## config.mk

```make
export PLATFORM = asap7
export DESIGN_NAME = fetch_unit_flat
export DESIGN_NICKNAME = d
export VERILOG_FILES = /design/src/rtl/fetch_unit_pkg.sv /design/src/rtl/fetch_unit_if.sv /design/src/rtl/fetch_unit_bundle_queue.sv /design/src/rtl/fetch_unit.sv /design/src/flat_wrapper.sv
export SDC_FILE = /design/constraint.sdc
export NUM_CORES = 1
export LEC_CHECK = 0
export ABC_CLOCK_PERIOD_IN_PS = 1540
export BUFFER_PORTS_ARGS = -buffer_cell BUFx2_ASAP7_75t_R
export CAP_MARGIN = 20
export CORE_MARGIN = 1
export CORE_UTILIZATION = 40
export CORNER = WC
export CTS_CLUSTER_DIAMETER = 5
export DETAILED_ROUTE_END_ITERATION = 16
export GPL_TIMING_DRIVEN = 1
export PLACE_DENSITY = 0.67
export SKIP_LAST_GASP = 1
export SYNTH_ARGS = -nofsm -noshare
export SYNTH_HDL_FRONTEND = slang
export SYNTH_SLANG_ARGS = --single-unit
```

## constraint.sdc

```tcl
# times in ps, capacitances in fF
create_clock -name clk -period 1540 [get_ports clk]
set_input_delay 0 -clock clk [delete_from_list [all_inputs] [get_ports clk]]
set_output_delay 0 -clock clk [all_outputs]
set_load 2 [all_outputs]
```

## src/rtl/fetch_unit_pkg.sv

```systemverilog
// rtl/fetch_unit_pkg.sv - fetch unit shared types, FSM states and bundle geometry helpers
package vliw_fetch_pkg;

    typedef enum logic [1:0] {
        IDLE,
        REQ,
        GAP
    } fetch_state_t;

    localparam int DEF_NFU                     = 2;
    localparam int DEF_PHYSICAL_ADDRESS_LENGTH = 56;

    function automatic int bundle_bits(input int nfu);
        return nfu * 32;
    endfunction

    function automatic int bundle_offset(input int nfu);
        return $clog2(nfu * 4);
    endfunction

    typedef struct packed {
        logic [DEF_PHYSICAL_ADDRESS_LENGTH-1:0] pc;
        logic [DEF_NFU*32-1:0]                  bundle;
    } fetch_entry_t;

endpackage

```

## src/rtl/fetch_unit_if.sv

```systemverilog
// rtl/fetch_unit_if.sv - redirect, icache and decode handshake signals of the fetch unit
interface fetch_unit_if #(
    parameter int NFU                     = 2,
    parameter int PHYSICAL_ADDRESS_LENGTH = 56
);
    import vliw_fetch_pkg::*;

    localparam int BUNDLE_BITS = bundle_bits(NFU);

    logic                               redirect_valid;
    logic [PHYSICAL_ADDRESS_LENGTH-1:0] redirect_pc;
    logic [PHYSICAL_ADDRESS_LENGTH-1:0] ic_address;
    logic                               ic_do_fetch;
    logic                               ic_done_fetch;
    logic [BUNDLE_BITS-1:0]             ic_data;
    logic                               bundle_valid;
    logic                               bundle_ready;
    logic [BUNDLE_BITS-1:0]             bundle_data;
    logic [PHYSICAL_ADDRESS_LENGTH-1:0] bundle_pc;

    modport master (
        input  redirect_valid, redirect_pc,
        output ic_address, ic_do_fetch,
        input  ic_done_fetch, ic_data,
        output bundle_valid,
        input  bundle_ready,
        output bundle_data, bundle_pc
    );

    modport slave (
        output redirect_valid, redirect_pc,
        input  ic_address, ic_do_fetch,
        output ic_done_fetch, ic_data,
        input  bundle_valid,
        output bundle_ready,
        input  bundle_data, bundle_pc
    );

endinterface

```

## src/rtl/fetch_unit_bundle_queue.sv

```systemverilog
// rtl/fetch_unit_bundle_queue.sv - synchronous bundle FIFO with push, pop, flush and head outputs
module fetch_bundle_queue #(
    parameter int  DEPTH = 2,
    parameter int  WIDTH = 8,
    localparam int CW    = $clog2(DEPTH + 1)
) (
    input  logic             clk,
    input  logic             reset,
    input  logic             push,
    input  logic [WIDTH-1:0] push_data,
    input  logic             pop,
    input  logic             flush,
    output logic             head_valid,
    output logic [WIDTH-1:0] head_data,
    output logic [CW-1:0]    count
);
    localparam int PW = (DEPTH > 1) ? $clog2(DEPTH) : 1;

    logic [WIDTH-1:0] mem [DEPTH];
    logic [PW-1:0]    rd_ptr;
    logic [PW-1:0]    wr_ptr;
    logic             do_push;
    logic             do_pop;
    logic             full;

    function automatic logic [PW-1:0] bump(input logic [PW-1:0] p);
        return (p == PW'(DEPTH - 1)) ? '0 : p + 1'b1;
    endfunction

    assign head_valid = (count != '0);
    assign head_data  = mem[rd_ptr];
    assign full       = (count == CW'(DEPTH));
    // Flush wins over both ends, so a pop in the flush cycle is discarded.
    assign do_push    = push && !flush;
    assign do_pop     = pop && head_valid && !flush;

    always_ff @(posedge clk) begin
        if (reset) begin
            rd_ptr <= '0;
            wr_ptr <= '0;
            count  <= '0;
            for (int i = 0; i < DEPTH; i++) begin
                mem[i] <= '0;
            end
        end else if (flush) begin
            rd_ptr <= '0;
            wr_ptr <= '0;
            count  <= '0;
        end else begin
            if (do_push) begin
                mem[wr_ptr] <= push_data;
                wr_ptr      <= bump(wr_ptr);
            end
            if (do_pop) begin
                rd_ptr <= bump(rd_ptr);
            end
            if (do_push && !do_pop) begin
                count <= count + 1'b1;
            end else if (!do_push && do_pop) begin
                count <= count - 1'b1;
            end
        end
    end

    a_no_push_when_full : assert property (@(posedge clk) disable iff (reset) !(do_push && full));

endmodule

```

## src/rtl/fetch_unit.sv

```systemverilog
// rtl/fetch_unit.sv - front-end fetch stage: owns the PC, issues icache requests, queues bundles for decode
module fetch_unit
    import vliw_fetch_pkg::*;
#(
    parameter int                                 NFU                     = 2,
    parameter int                                 PHYSICAL_ADDRESS_LENGTH = 56,
    parameter logic [PHYSICAL_ADDRESS_LENGTH-1:0] RESET_PC                = '0,
    parameter int                                 QUEUE_DEPTH             = 2
) (
    input logic          clk,
    input logic          reset,
    fetch_unit_if.master bus
);
    localparam int BUNDLE_BITS   = bundle_bits(NFU);
    localparam int BUNDLE_OFFSET = bundle_offset(NFU);
    localparam int PAL           = PHYSICAL_ADDRESS_LENGTH;
    localparam int CW            = $clog2(QUEUE_DEPTH + 1);

    localparam logic [PAL-1:0] STEP       = PAL'(NFU * 4);
    localparam logic [PAL-1:0] ALIGN_MASK = ~((PAL'(1) << BUNDLE_OFFSET) - PAL'(1));

    fetch_state_t           state, state_n;
    logic [PAL-1:0]         pc, pc_n;
    logic [PAL-1:0]         addr_q, addr_n;
    logic                   fetch_q, fetch_n;
    logic                   squash, squash_n;
    logic                   push;
    logic                   flush;
    logic [CW-1:0]          q_count;
    logic [PAL+BUNDLE_BITS-1:0] head;

    always_ff @(posedge clk) begin
        if (reset) begin
            state   <= IDLE;
            pc      <= RESET_PC;
            addr_q  <= '0;
            fetch_q <= 1'b0;
            squash  <= 1'b0;
        end else begin
            state   <= state_n;
            pc      <= pc_n;
            addr_q  <= addr_n;
            fetch_q <= fetch_n;
            squash  <= squash_n;
        end
    end

    always_comb begin
        state_n  = state;
        pc_n     = pc;
        addr_n   = addr_q;
        fetch_n  = fetch_q;
        squash_n = squash;
        push     = 1'b0;
        flush    = 1'b0;
        case (state)
            IDLE: begin
                // Only issue when a slot is free, so the response can always be pushed.
                if (q_count < CW'(QUEUE_DEPTH) && !bus.redirect_valid) begin
                    addr_n  = pc;
                    fetch_n = 1'b1;
                    state_n = REQ;
                end
            end
            REQ: begin
                // Address stays frozen until done: the icache fills its line from it.
                if (bus.ic_done_fetch) begin
                    if (!squash && !bus.redirect_valid) begin
                        push = 1'b1;
                        pc_n = pc + STEP;
                    end
                    squash_n = 1'b0;
                    fetch_n  = 1'b0;
                    state_n  = GAP;
                end else if (bus.redirect_valid) begin
                    squash_n = 1'b1;
                end
            end
            GAP: begin
                state_n = IDLE;
            end
            default: begin
                state_n = IDLE;
            end
        endcase
        if (bus.redirect_valid) begin
            flush = 1'b1;
            pc_n  = bus.redirect_pc & ALIGN_MASK;
        end
    end

    fetch_bundle_queue #(
        .DEPTH (QUEUE_DEPTH),
        .WIDTH (PAL + BUNDLE_BITS)
    ) u_queue (
        .clk        (clk),
        .reset      (reset),
        .push       (push),
        .push_data  ({pc, bus.ic_data}),
        .pop        (bus.bundle_ready),
        .flush      (flush),
        .head_valid (bus.bundle_valid),
        .head_data  (head),
        .count      (q_count)
    );

    assign bus.ic_address  = addr_q;
    assign bus.ic_do_fetch = fetch_q;
    assign bus.bundle_pc   = head[PAL+BUNDLE_BITS-1:BUNDLE_BITS];
    assign bus.bundle_data = head[BUNDLE_BITS-1:0];

endmodule

```

## src/flat_wrapper.sv

```systemverilog
// flat-port wrapper written by rule: the top's interface ports become plain ports
module fetch_unit_flat import vliw_fetch_pkg::*;
#(
    parameter int                                 NFU                     = 2,
    parameter int                                 PHYSICAL_ADDRESS_LENGTH = 56,
    parameter logic [PHYSICAL_ADDRESS_LENGTH-1:0] RESET_PC                = '0,
    parameter int                                 QUEUE_DEPTH             = 2
)
  (clk, reset, bus_redirect_valid, bus_redirect_pc, bus_ic_address, bus_ic_do_fetch, bus_ic_done_fetch, bus_ic_data, bus_bundle_valid, bus_bundle_ready, bus_bundle_data, bus_bundle_pc);
  fetch_unit_if #(.NFU(NFU), .PHYSICAL_ADDRESS_LENGTH(PHYSICAL_ADDRESS_LENGTH)) bus_i ();
  input logic clk;
  input logic reset;
  input wire logic [$bits(bus_i.redirect_valid)-1:0] bus_redirect_valid;
  input wire logic [$bits(bus_i.redirect_pc)-1:0] bus_redirect_pc;
  output wire logic [$bits(bus_i.ic_address)-1:0] bus_ic_address;
  output wire logic [$bits(bus_i.ic_do_fetch)-1:0] bus_ic_do_fetch;
  input wire logic [$bits(bus_i.ic_done_fetch)-1:0] bus_ic_done_fetch;
  input wire logic [$bits(bus_i.ic_data)-1:0] bus_ic_data;
  output wire logic [$bits(bus_i.bundle_valid)-1:0] bus_bundle_valid;
  input wire logic [$bits(bus_i.bundle_ready)-1:0] bus_bundle_ready;
  output wire logic [$bits(bus_i.bundle_data)-1:0] bus_bundle_data;
  output wire logic [$bits(bus_i.bundle_pc)-1:0] bus_bundle_pc;
  assign bus_i.redirect_valid = bus_redirect_valid;
  assign bus_i.redirect_pc = bus_redirect_pc;
  assign bus_ic_address = bus_i.ic_address;
  assign bus_ic_do_fetch = bus_i.ic_do_fetch;
  assign bus_i.ic_done_fetch = bus_ic_done_fetch;
  assign bus_i.ic_data = bus_ic_data;
  assign bus_bundle_valid = bus_i.bundle_valid;
  assign bus_i.bundle_ready = bus_bundle_ready;
  assign bus_bundle_data = bus_i.bundle_data;
  assign bus_bundle_pc = bus_i.bundle_pc;
  fetch_unit #(.NFU(NFU), .PHYSICAL_ADDRESS_LENGTH(PHYSICAL_ADDRESS_LENGTH), .RESET_PC(RESET_PC), .QUEUE_DEPTH(QUEUE_DEPTH)) u_core (.clk(clk), .reset(reset), .bus(bus_i));
endmodule
```

Word level (Yosys, flattened, before mapping)

Memory sizes are Yosys's and may differ from the RTL's. A register that Yosys moved wholly into a read port is not among the register bits.
Index checks and enable logic that the tools add are counted.

Add/sub/neg operators: 5
$lt $le $gt $ge: 1
Eq/ne operators: 3
Muxes and demuxes: 31
Reduce and logical (&&, ||, !) cells: 28

Operators by type and width:

| kind                                                 | number |
|---|---|
| 2-to-1 mux 56 bit                                    | 4 |
| 2-to-1 mux 120 bit                                   | 1 |
| OR reduction 120 bit                                 | 1 |
| adder 56 x 4 -> 56 bit (second input constant)       | 1 |
| 2-to-1 mux 1 bit                                     | 20 |
| nonzero test 2 bit                                   | 6 |
| AND reduction 3 bit                                  | 3 |
| 2-to-1 mux 2 bit                                     | 4 |
| logical AND 1 bit                                    | 7 |
| AND reduction 2 bit                                  | 3 |
| zero test 1 bit                                      | 5 |
| one-hot mux 2 bit (2 select lines)                   | 1 |
| OR reduction 2 bit                                   | 2 |
| adder 1 bit (second input constant)                  | 2 |
| adder 2 x 1 -> 2 bit (second input constant)         | 1 |
| equality test 2 x 1 -> 1 bit (second input constant) | 1 |
| zero test 2 bit                                      | 1 |
| < comparator 2 bit (second input constant)           | 1 |
| != test 2 x 1 -> 1 bit (second input constant)       | 1 |
| != test 2 bit (second input constant)                | 1 |
| one-hot mux 1 bit (2 select lines)                   | 1 |
| subtractor 2 x 1 -> 2 bit (second input constant)    | 1 |

Flip-flop bits (word level): 120
RAM bits: 240
Output and inout port bits: 178
Memories: 1

Memories:

| name               | depth | bits a word | read ports | clocked after Yosys merged registers in | wr ports | RTL line                      | RTL |
|---|---|---|---|---|---|---|---|
| u_core.u_queue.mem | 2     | 120         | 1          | 1                                       | 2        | fetch_unit_bundle_queue.sv:19 | `logic [WIDTH-1:0] mem [DEPTH];` |

Depth between registers and ports, before layout

Gate-level depths: netlist of run 1.

Word-level depth: 12
Gate-level depth with buffers: 9
Depth with buffers taken out: 5

Cells and area by module

A second synthesis of run 1 with hierarchy kept.

Cell total of the unflattened synthesis: 2,306
Area total of the unflattened synthesis: 291.031 um2

Modules (own cells, without submodules):

| module             | instances | cells each | area each (um2) | seq. area each (um2) |
|---|---|---|---|---|
| fetch_bundle_queue | 1         | 1,458      | 193.345         | 71.442 |
| fetch_unit         | 1         | 848        | 97.686          | 32.076 |

Worst setup path before layout of run 1

No wires, ideal clock.

Path kind: register to register
Start: reg u_core.pc[12]
End: reg u_core.pc[30]
Arrival time: 483.5 ps
Required time: 1,512.4 ps
Slack: 1,028.9 ps
Stages on the path, launching flop included: 10
Clock period less this slack: 511.1 ps
Cell sequence: DFFHQNx1 BUFx2 OR4x1 OR4x1 BUFx3 BUFx2 OR4x1 NAND2x1 AO32x1 BUFx2

Cells in the longest elaborated chain, start to end: 5

RTL lines:

| item                   | RTL line         | RTL |
|---|---|---|
| start, declared        | fetch_unit.sv:23 | `logic [PAL-1:0] pc, pc_n;` |
| start signal, assigned | fetch_unit.sv:41 | `pc <= pc_n;` |
| adder 56 x 4 -> 56 bit | fetch_unit.sv:70 | `pc_n = pc + STEP;` |
| 2-to-1 mux 56 bit      | fetch_unit.sv:68 | `if (!squash && !bus.redirect_valid) begin` |
| 2-to-1 mux 56 bit      | fetch_unit.sv:67 | `if (bus.ic_done_fetch) begin` |
| 2-to-1 mux 56 bit      | fetch_unit.sv:56 | `case (state)` |
| 2-to-1 mux 56 bit      | fetch_unit.sv:86 | `if (bus.redirect_valid) begin` |

No other way between the ends. The select of a mux whose other input is x is not followed.
A chain may end at the register's enable or synchronous reset.

==> run_results.csv, run 1 <==
group,metric,value,unit
synth,yosysTopAreaCell,"DFFHQNx1",
global_route,grt_first_pass_wirelength,9610,µm
placement,hpwl,3810,µm
cts,cts-buffers-inserted,51,
sta,tns,0,ps
sta,skew,22.4,ps
cts,worstSkewPairLatency,151,ps
cts,cts_tree,"done",
die,initial_core_util,40.2,%
cts,cts_root_buf,"BUFx8",
critical_path,path_class,"reg -> out",
finish,nNetsFinal,2784,
synth,ys_seq_area_share,41.8,%
drt,wl_m3,3060,µm
synth,ys_top_cells_by_area,"DFFHQNx1 42%, OA21x2 8.3%, BUFx2 8.0%, NAND2x1 6.9%, AO22x1 4.7%",
die,dieWidth,26.7,µm
sta,fin_crit_sh,49.3,%
cts,postCtsSetupBuffers,0,
placement,globalplace.congestion,0.566,
drt,m2_length,2440,µm
finish,postLayoutCoreUtil,53.5,%
power,peakVddDrop,867,µV
finish,drive_gt1_share,49.8,%
job,maxCapViolations,0,
synth,avgSynthCellArea,0.125,µm²
placement,io_buffers,293,
sta,worst_pin_slew,263,ps
power,finalPower,0.633,mW
drt,drt_wl_total,6440,µm
sta,timing.final.crit_period,759,ps
sta,drv_slew,0,
drt,drt_first_pass_iters,4,
finish,n_antenna_cell,0,
global_route,gr-total-overflow,0,
run_status,status,"finished clean",
global_route,grt_pass1_vias,18476,
finish,area_growth_syn_to_layout,32.9,%
synth,synth.ff_latch_count,349,
critical_path,arrival,759,ps
cts,cts.clk_slew.worst_paths,19,ps
synth,yosys-top-cells-count,"349 x DFFHQNx1, 267 x BUFx2, 258 x INVx1, 197 x OA21x2, 193 x NAND2x1",
drt,drt_iter0_drc,435,
drt,ant_nets,0,
synth,synth_cell_type_count,32,
die,pin_count,303,
drt,via_per_inst,7.06,
drt,drc,0,
drt,routedWlPerCell,2.23,µm
cts,clock-sinks,349,
critical_path,crit_path_end_kind,"output pin",
cts,cts.hold.buffers_added,454,
synth,synthFlopType,"DFFHQNx1",
sta,setup_slack,781,ps
hold_path,hp-class,"in -> reg",
critical_path,path_max_fanout,71,
sta,relSlewSlack,17.8,%
critical_path,critical_path_required,1540,ps
cts,cts_htree_levels,2,
cts,clock_path_buffers,3,
synth,yosysMostFrequentCell,"DFFHQNx1",
sta,rsz0062_at_grt,"false",
die,die_height,26.7,µm
drt,vias,20375,
synth,yosysTopAreaCellShare,41.8,%
global_route,track_usage,10.4,%
die,core,605,µm²
drt,top_layer,"M5",
global_route,grt_max_degree,85,
critical_path,start_kind,"register",
synth,synthCells,1940,
synth,syn-cell-area,243,µm²
die,num_rows,91,
placement,place_ws,832,ps
sta,finalHoldViolations,0,
die,die_area,711,µm²
sta,fmax,1320,MHz
power,power_density,1960,nW/µm²
synth,yosysWarnings,1,
power,p_leak,4520,nW
sta,setup_viol,0,
synth,async_flop_share,0,%
cts,cts.repair.resized,0,
drt,wl_m4,694,µm
-- logic make-up after synthesis --
logic type / count (synthesis) / synth area share [%]
other: 1 / 0.0180
and+or+nand+nor: 459 / 17.1
AOI/OAI and AO/OA: 584 / 27.3
buffers and inverters: 536 / 13.0
xor gates and xnor gates: 11 / 0.725
DFF: 349 / 41.8
-- flip-flops by register name, summed over array words and instances (netlist names), named ones only --
register,cells
u_core.squash,1
u_core.bus.ic_do_fetch,1
u_core.u_queue.rd_ptr,1
u_core.pc,53
u_core.u_queue.mem,234
u_core.u_queue.count,2
u_core.u_queue.wr_ptr,1
u_core.bus.ic_address,53
u_core.state,2
-- routing by layer --
| layer | GRT usage [%] | vias up |
|---|---|---|
| M7 | 0 | - |
| M6 | 0 | 0 |
| M5 | 2.67 | 0 |
| M4 | 3.45 | 248 |
| M3 | 20.9 | 1364 |
| M2 | 23.9 | 10883 |
| M1 | - | 7880 |
-- through the flow --
| step | hold slack [ps] | cells | cell area, µm² |
|---|---|---|---|
| after floorplan | 2.86 | 1945 | 244 |
| after global placement | 38.5 | 2162 | 252 |
| after detailed placement | 39.4 | 2162 | 252 |
| after CTS | -93.5 | 2712 | 311 |
| after global routing | 1.62 | 2884 | 324 |
| final | 5.39 | 2884 | 324 |
-- power by group --
part / total, mW / internal [mW] / switching (mW)
Sequential: 0.230 / 0.221 / 0.00835
Combinational: 0.0655 / 0.0349 / 0.0275
Clock: 0.338 / 0.213 / 0.124
-- placed cells by master (no fill, tap or decap), types with 7 or more instances in the layout --
cell	n
BUFx2	923
DFFHQNx1	348
INVx1	257
OA21x2	197
NAND2x1	193
OR3x1	100
AO22x1	87
AO21x1	73
OAI21x1	70
OA211x2	57
OAI22x1	53
BUFx16f	46
OR4x1	42
NOR2x1	38
AO32x1	24
OR2x2	22
AND2x2	18
OR5x1	16
AND3x1	16
AOI21x1	11
BUFx5	10
AO221x1	7
XNOR2x2	7
-- worst max-delay path, stage by stage (launching register included) --
cell and delay [ps]:
DFFHQNx3 169, BUFx5 153, BUFx5 136, NAND2x1 30, OA21x2 35, BUFx2 35
-- final cells by class --
type                       instances  area (µm²)
clock buffer                      63        18.3
clock inverter                    33        7.58
fill                            2793         281
inverter                         258        11.3
multi-input combinational       1054         110
sequential                       349         102
tap                              182        5.31
tie                                6       0.262
timing repair buffer             939        69.2
-- final timing paths --
kind	from	endpoint	slack, ps	cells after the start
max reg2reg	u_core.state[0]	u_core.u_queue.mem[1][32]	802	7
max	register	bus_bundle_data[32]	781	5
min reg2reg	u_core.u_queue.mem[0][83]	u_core.u_queue.mem[0][83]	81	1
min	bus_redirect_valid	u_core.pc[4]	5	5
(Power assumes the default switching activity.)
==> run 2: changes to the inputs <==
--- a/config.mk
+++ b/config.mk
@@ -5,7 +5,7 @@
 export SDC_FILE = /design/constraint.sdc
 export NUM_CORES = 1
 export LEC_CHECK = 0
-export ABC_CLOCK_PERIOD_IN_PS = 1540
+export ABC_CLOCK_PERIOD_IN_PS = 730
 export BUFFER_PORTS_ARGS = -buffer_cell BUFx2_ASAP7_75t_R
 export CAP_MARGIN = 20
 export CORE_MARGIN = 1
==> constraint.sdc (replaced) <==
# times in ps, capacitances in fF
create_clock -name clk -period 730 [get_ports clk]
set_input_delay 0 -clock clk [delete_from_list [all_inputs] [get_ports clk]]
set_output_delay 0 -clock clk [all_outputs]
set_load 2 [all_outputs]
==> run 2 against run 1 <==
Effect of this change: utilization shrank 0.15 points; cell count grew 0.55%; non-clock buffer count grew 15; register-to-register slack lost 740 ps; highest routed layer unchanged.
==> run_results.csv, run 2 (same netlist as run 1, synthesis figures left out) <==
group,metric,value,unit
finish,top_register,"u_core.u_queue.mem",
critical_path,arrival,798,ps
critical_path,cp_slowest_stage_delay,129,ps
power,p_leak,4530,nW
global_route,grt_pass1_vias,18632,
cts,cts.repair.resized,0,
critical_path,path_buf_inv,2,
finish,largest_reg_flops,234,
finish,multi_input_area,110,µm²
power,finalPower,1.32,mW
critical_path,crit_path_end_kind,"register",
die,die_height,26.7,µm
run_status,status,"finished clean",
placement,post-place-cells,2183,
finish,layout.cells.most_common,"BUFx2",
placement,hpwl,3960,µm
critical_path,cpMostUsedCell,"OR4x1",
die,dieWidth,26.7,µm
sta,finalHoldViolations,0,
critical_path,crit_path_start,"u_core.pc[6]",
die,core,605,µm²
drt,m2_length,2440,µm
critical_path,critPathTopFamily,"simple AND/OR/NAND/NOR gates",
drt,drt_wl_total,6540,µm
sta,rsz0062_at_grt,"false",
die,initial_core_util,40.2,%
critical_path,cpMaxStageDelayCell,"OR4x1",
cts,clock_path_buffers,3,
finish,seqCellArea,102,µm²
die,pin_count,303,
critical_path,r2r_cells,7,
global_route,grt_max_degree,99,
die,num_rows,91,
global_route,track_usage,10.6,%
drt,drc,0,
global_route,grt_first_pass_wirelength,9790,µm
critical_path,crit_cells,7,
cts,worstSkewPairLatency,148,ps
sta,setup_viol,0,
drt,wl_m4,717,µm
sta,relSlewSlack,14.4,%
job,maxCapViolations,0,
drt,via_per_inst,7.05,
sta,fmax,1490,MHz
finish,nNetsFinal,2800,
finish,final_cell_area,323,µm²
drt,vias,20435,
critical_path,crit_chain,"OR4x1 > OR4x1 > BUFx2 > OR4x1 > OR2x2 > AO32x1 > BUFx2",
drt,drt_first_pass_iters,4,
placement,globalplace.congestion,0.573,
power,peakVddDrop,1900,µV
global_route,gr-total-overflow,0,
finish,stdcell_count,2900,
sta,hold_ws,3.81,ps
finish,final_cell_mix,"942 x BUFx2, 348 x DFFHQNx1, 257 x INVx1",
cts,cts_htree_levels,2,
placement,dpl-instance-area,254,µm²
sta,timing.final.crit_period,670,ps
drt,drt_iter0_drc,419,
cts,cts.clk_slew.worst_paths,18,ps
hold_path,hp-class,"in -> reg",
power,power_density,4100,nW/µm²
cts,cts-buffers-inserted,52,
finish,n_antenna_cell,0,
placement,io_buffers,293,
cts,cts_root_buf,"BUFx8",
critical_path,regToRegEndpoint,"u_core.pc[50]",
sta,skew,18.5,ps
cts,cts.hold.buffers_added,458,
drt,ant_nets,0,
cts,postCtsSetupBuffers,0,
critical_path,path_max_fanout,16,
sta,worst_pin_slew,274,ps
finish,area_growth_syn_to_layout,32.5,%
die,die_area,711,µm²
critical_path,critical_path_required,858,ps
cts,cts_tree,"done",
critical_path,rr_startpoint,"u_core.pc[6]",
sta,tns,0,ps
sta,drv_slew,0,
cts,clock-sinks,349,
drt,wl_m3,3130,µm
critical_path,path_class,"reg -> reg",
critical_path,rrSetupSlack,60,ps
finish,drive_gt1_share,50.1,%
finish,filler_cell_count,2800,
critical_path,endpoint,"u_core.pc[50]",
critical_path,start_kind,"register",
drt,routedWlPerCell,2.25,µm
sta,fin_crit_sh,91.8,%
run 2: changes by cell type in the layout (fill, tap and decap cells not counted), sizes merged:
cell     delta
BUF        +26
CKINVDC    -10
run 2: per-layer routing:
layer | part of all wire, % | GRT usage [%]
M7 | 0 | 0
M6 | 0 | 0
M5 | 3.8 | 2.90
M4 | 11 | 3.14
M3 | 48 | 21.4
M2 | 37 | 24.5
run 2: worst reg2reg max path, delay by kind of cell (launching register included):
kind	cells	stage delay, ps
AOI/OAI and AO/OA	1	44
buffers and inverters	2	126
DFF	1	114
and+or+nand+nor	4	365
run 2: final cells by class:
type / count / share of cell area, %
clock inverters: 23 / 1.28
flip-flops and latches: 349 / 31.6
multi-input cells: 1054 / 34.1
inverters: 258 / 3.51
tie cells: 6 / 0.0813
clock buffers: 74 / 6.08
well taps: 182 / 1.64
repair buffers: 954 / 21.8
run 2: where the power goes:
part | internal, mW | total, mW | leakage [nW] | switching [mW]
Clock | 0.461 | 0.702 | 470 | 0.240
Sequential | 0.467 | 0.483 | 905 | 0.0155
Combinational | 0.0738 | 0.138 | 3160 | 0.0606
Total | 1.00 | 1.32 | 4530 | 0.316
run 2: through the flow:
stage / utilization, % / setup slack (ps)
global route: 53.3 / 53.7
CTS: 51.4 / 82.3
detailed placement: 41.9 / 111
finish: 53.3 / 60.0
global placement: 41.9 / 116
floorplan: - / 219
run 2: worst min path at each step:
| stage | startpoint | to | depth (start not counted) |
|---|---|---|---|
| 6_report | bus_redirect_valid | u_core.bus.ic_do_fetch | 4 |
| 5_1_grt | bus_redirect_pc[42] | u_core.pc[42] | 6 |
| 4_1_cts | bus_redirect_pc[36] | u_core.pc[36] | 3 |
| 3_5_place_dp | bus_ic_data[50] | u_core.u_queue.mem[0][50] | 2 |
| 3_3_place_gp | bus_ic_data[50] | u_core.u_queue.mem[0][50] | 2 |
| 2_1_floorplan | bus_ic_done_fetch | u_core.state[1] | 1 |
==> run 3: changes to the inputs <==
--- a/config.mk
+++ b/config.mk
@@ -9,12 +9,12 @@
 export BUFFER_PORTS_ARGS = -buffer_cell BUFx2_ASAP7_75t_R
 export CAP_MARGIN = 20
 export CORE_MARGIN = 1
-export CORE_UTILIZATION = 40
+export CORE_UTILIZATION = 50
 export CORNER = WC
 export CTS_CLUSTER_DIAMETER = 5
 export DETAILED_ROUTE_END_ITERATION = 16
 export GPL_TIMING_DRIVEN = 1
-export PLACE_DENSITY = 0.67
+export PLACE_DENSITY = 0.79
 export SKIP_LAST_GASP = 1
 export SYNTH_ARGS = -nofsm -noshare
 export SYNTH_HDL_FRONTEND = slang
==> run 3 against run 2 <==
Effect of this change: non-clock buffer count decreased by 93; fmax increased by 5.9%; cell count decreased by 4.7%; cell area decreased by 3.4%; first-iteration DRC count increased by 13%.
==> run_results.csv, run 3 (same netlist as run 1, synthesis figures left out) <==
group,metric,value,unit
sta,fmax,1580,MHz
hold_path,hold_path_end,"u_core.pc[49]",
cts,cts_root_buf,"BUFx8",
sta,skew,16.5,ps
job,maxCapViolations,0,
power,finalPower,1.20,mW
global_route,track_usage,12.6,%
sta,relSlewSlack,13.2,%
sta,setup_viol,0,
global_route,gr-total-overflow,0,
finish,final_cell_mix,"842 x BUFx2, 348 x DFFHQNx1, 257 x INVx1",
drt,wl_m4,762,µm
cts,cts.hold.buffers_added,449,
critical_path,start_kind,"register",
finish,multi_input_area,110,µm²
critical_path,cpMaxStageDelayCell,"OR4x1",
critical_path,arrival,754,ps
global_route,grt_pass1_vias,18300,
cts,worstSkewPairLatency,139,ps
drt,drt_iter0_drc,473,
critical_path,crit_chain,"OR4x1 > OR4x1 > OR3x1 > OR5x1 > AO32x1 > BUFx2",
run_status,status,"finished clean",
finish,filler_cell_count,2094,
die,pin_count,303,
cts,clock_path_buffers,3,
die,die_area,579,µm²
sta,drv_slew,0,
die,num_rows,81,
finish,largest_reg_flops,234,
cts,cts_htree_levels,2,
placement,globalplace.congestion,0.571,
power,peakVddDrop,3580,µV
finish,layout.cells.most_common,"BUFx2",
drt,wl_m3,3150,µm
die,dieWidth,24.1,µm
drt,m2_length,2190,µm
cts,cts.repair.resized,0,
drt,via_per_inst,7.24,
critical_path,critPathTopFamily,"simple AND/OR/NAND/NOR gates",
critical_path,cpMostUsedCell,"OR4x1",
critical_path,regToRegEndpoint,"u_core.pc[53]",
drt,routedWlPerCell,2.29,µm
sta,tns,0,ps
critical_path,path_class,"reg -> reg",
hold_path,min_from,"reset",
finish,n_antenna_cell,0,
finish,postLayoutCoreUtil,64.7,%
finish,seqCellArea,102,µm²
hold_path,hp-class,"in -> reg",
critical_path,critical_path_required,852,ps
drt,vias,20014,
finish,top_register,"u_core.u_queue.mem",
power,p_leak,4340,nW
finish,nNetsFinal,2697,
finish,area_growth_syn_to_layout,28.1,%
drt,drc,0,
drt,drt_first_pass_iters,4,
drt,drt_wl_total,6330,µm
critical_path,path_buf_inv,1,
placement,hpwl,3600,µm
critical_path,path_max_fanout,17,
placement,dpl-instance-area,253,µm²
critical_path,rrSetupSlack,97,ps
power,power_density,3850,nW/µm²
die,die_height,24.1,µm
cts,cts-buffers-inserted,42,
finish,stdcell_count,2764,
critical_path,r2r_cells,6,
drt,top_layer,"M5",
global_route,grt_max_degree,118,
cts,cts.clk_slew.worst_paths,20,ps
critical_path,cp_slowest_stage_delay,127,ps
finish,final_cell_area,312,µm²
critical_path,rr_startpoint,"u_core.pc[9]",
cts,clock-sinks,349,
die,core,482,µm²
sta,timing.final.crit_period,633,ps
placement,post-place-cells,2158,
global_route,grt_first_pass_wirelength,9600,µm
sta,rsz0062_at_grt,"false",
sta,worst_pin_slew,278,ps
drt,ant_nets,0,
sta,fin_crit_sh,86.7,%
sta,finalHoldViolations,0,
hold_path,whs_path_depth,4,
cts,postCtsSetupBuffers,0,
critical_path,crit_path_end_kind,"register",
die,initial_core_util,50.5,%
finish,drive_gt1_share,47.8,%
placement,io_buffers,293,
cts,cts_tree,"done",
run 3: area by class of cell:
type	count	area share, %
well taps	162	1.52
repair buffers	861	20.3
inverters	258	3.63
multi-input cells	1054	35.2
flip-flops and latches	349	32.7
clock inverters	24	1.70
tie cells	6	0.0842
clock buffers	50	4.82
run 3: per-stage QoR:
step           hold WS, ps  setup slack, ps
2_1_floorplan         2.86              219
6_report              3.66             97.3
5_1_grt              0.470             82.2
3_3_place_gp          38.7              142
3_5_place_dp          39.1              140
4_1_cts              -75.9              104
run 3: report_power, final:
part | internal (mW) | leakage (nW) | switching [mW]
logic | 0.0686 | 3050 | 0.0589
clock network | 0.363 | 379 | 0.223
registers | 0.466 | 905 | 0.0156
run 3: worst register-to-register path, stage by stage (launching register included):
cell and delay [ps]:
DFFHQNx1 121, OR4x1 88, OR4x1 128, OR3x1 119, OR5x1 83, AO32x1 46
BUFx2 29
run 3: how the worst max path moves through the flow:
stage                        startpoint                 to  slack (ps)  cells past startpoint
final                      u_core.pc[9]      u_core.pc[53]          97                      6
after CTS                  u_core.pc[5]      u_core.pc[53]         104                      6
after global placement     u_core.pc[5]      u_core.pc[42]         142                      6
after detailed placement   u_core.pc[5]      u_core.pc[42]         140                      6
after floorplan           u_core.pc[12]      u_core.pc[30]         219                      9
after global routing           register  bus_bundle_pc[19]          82                      4
run 3: per-layer routing:
layer / up-vias / track usage [%]
M4: 219 / 4.02
M1: 7693 / -
M3: 1540 / 26.0
M5: 0 / 3.01
M6: 0 / 0
M7: - / 0
M2: 10562 / 28.6
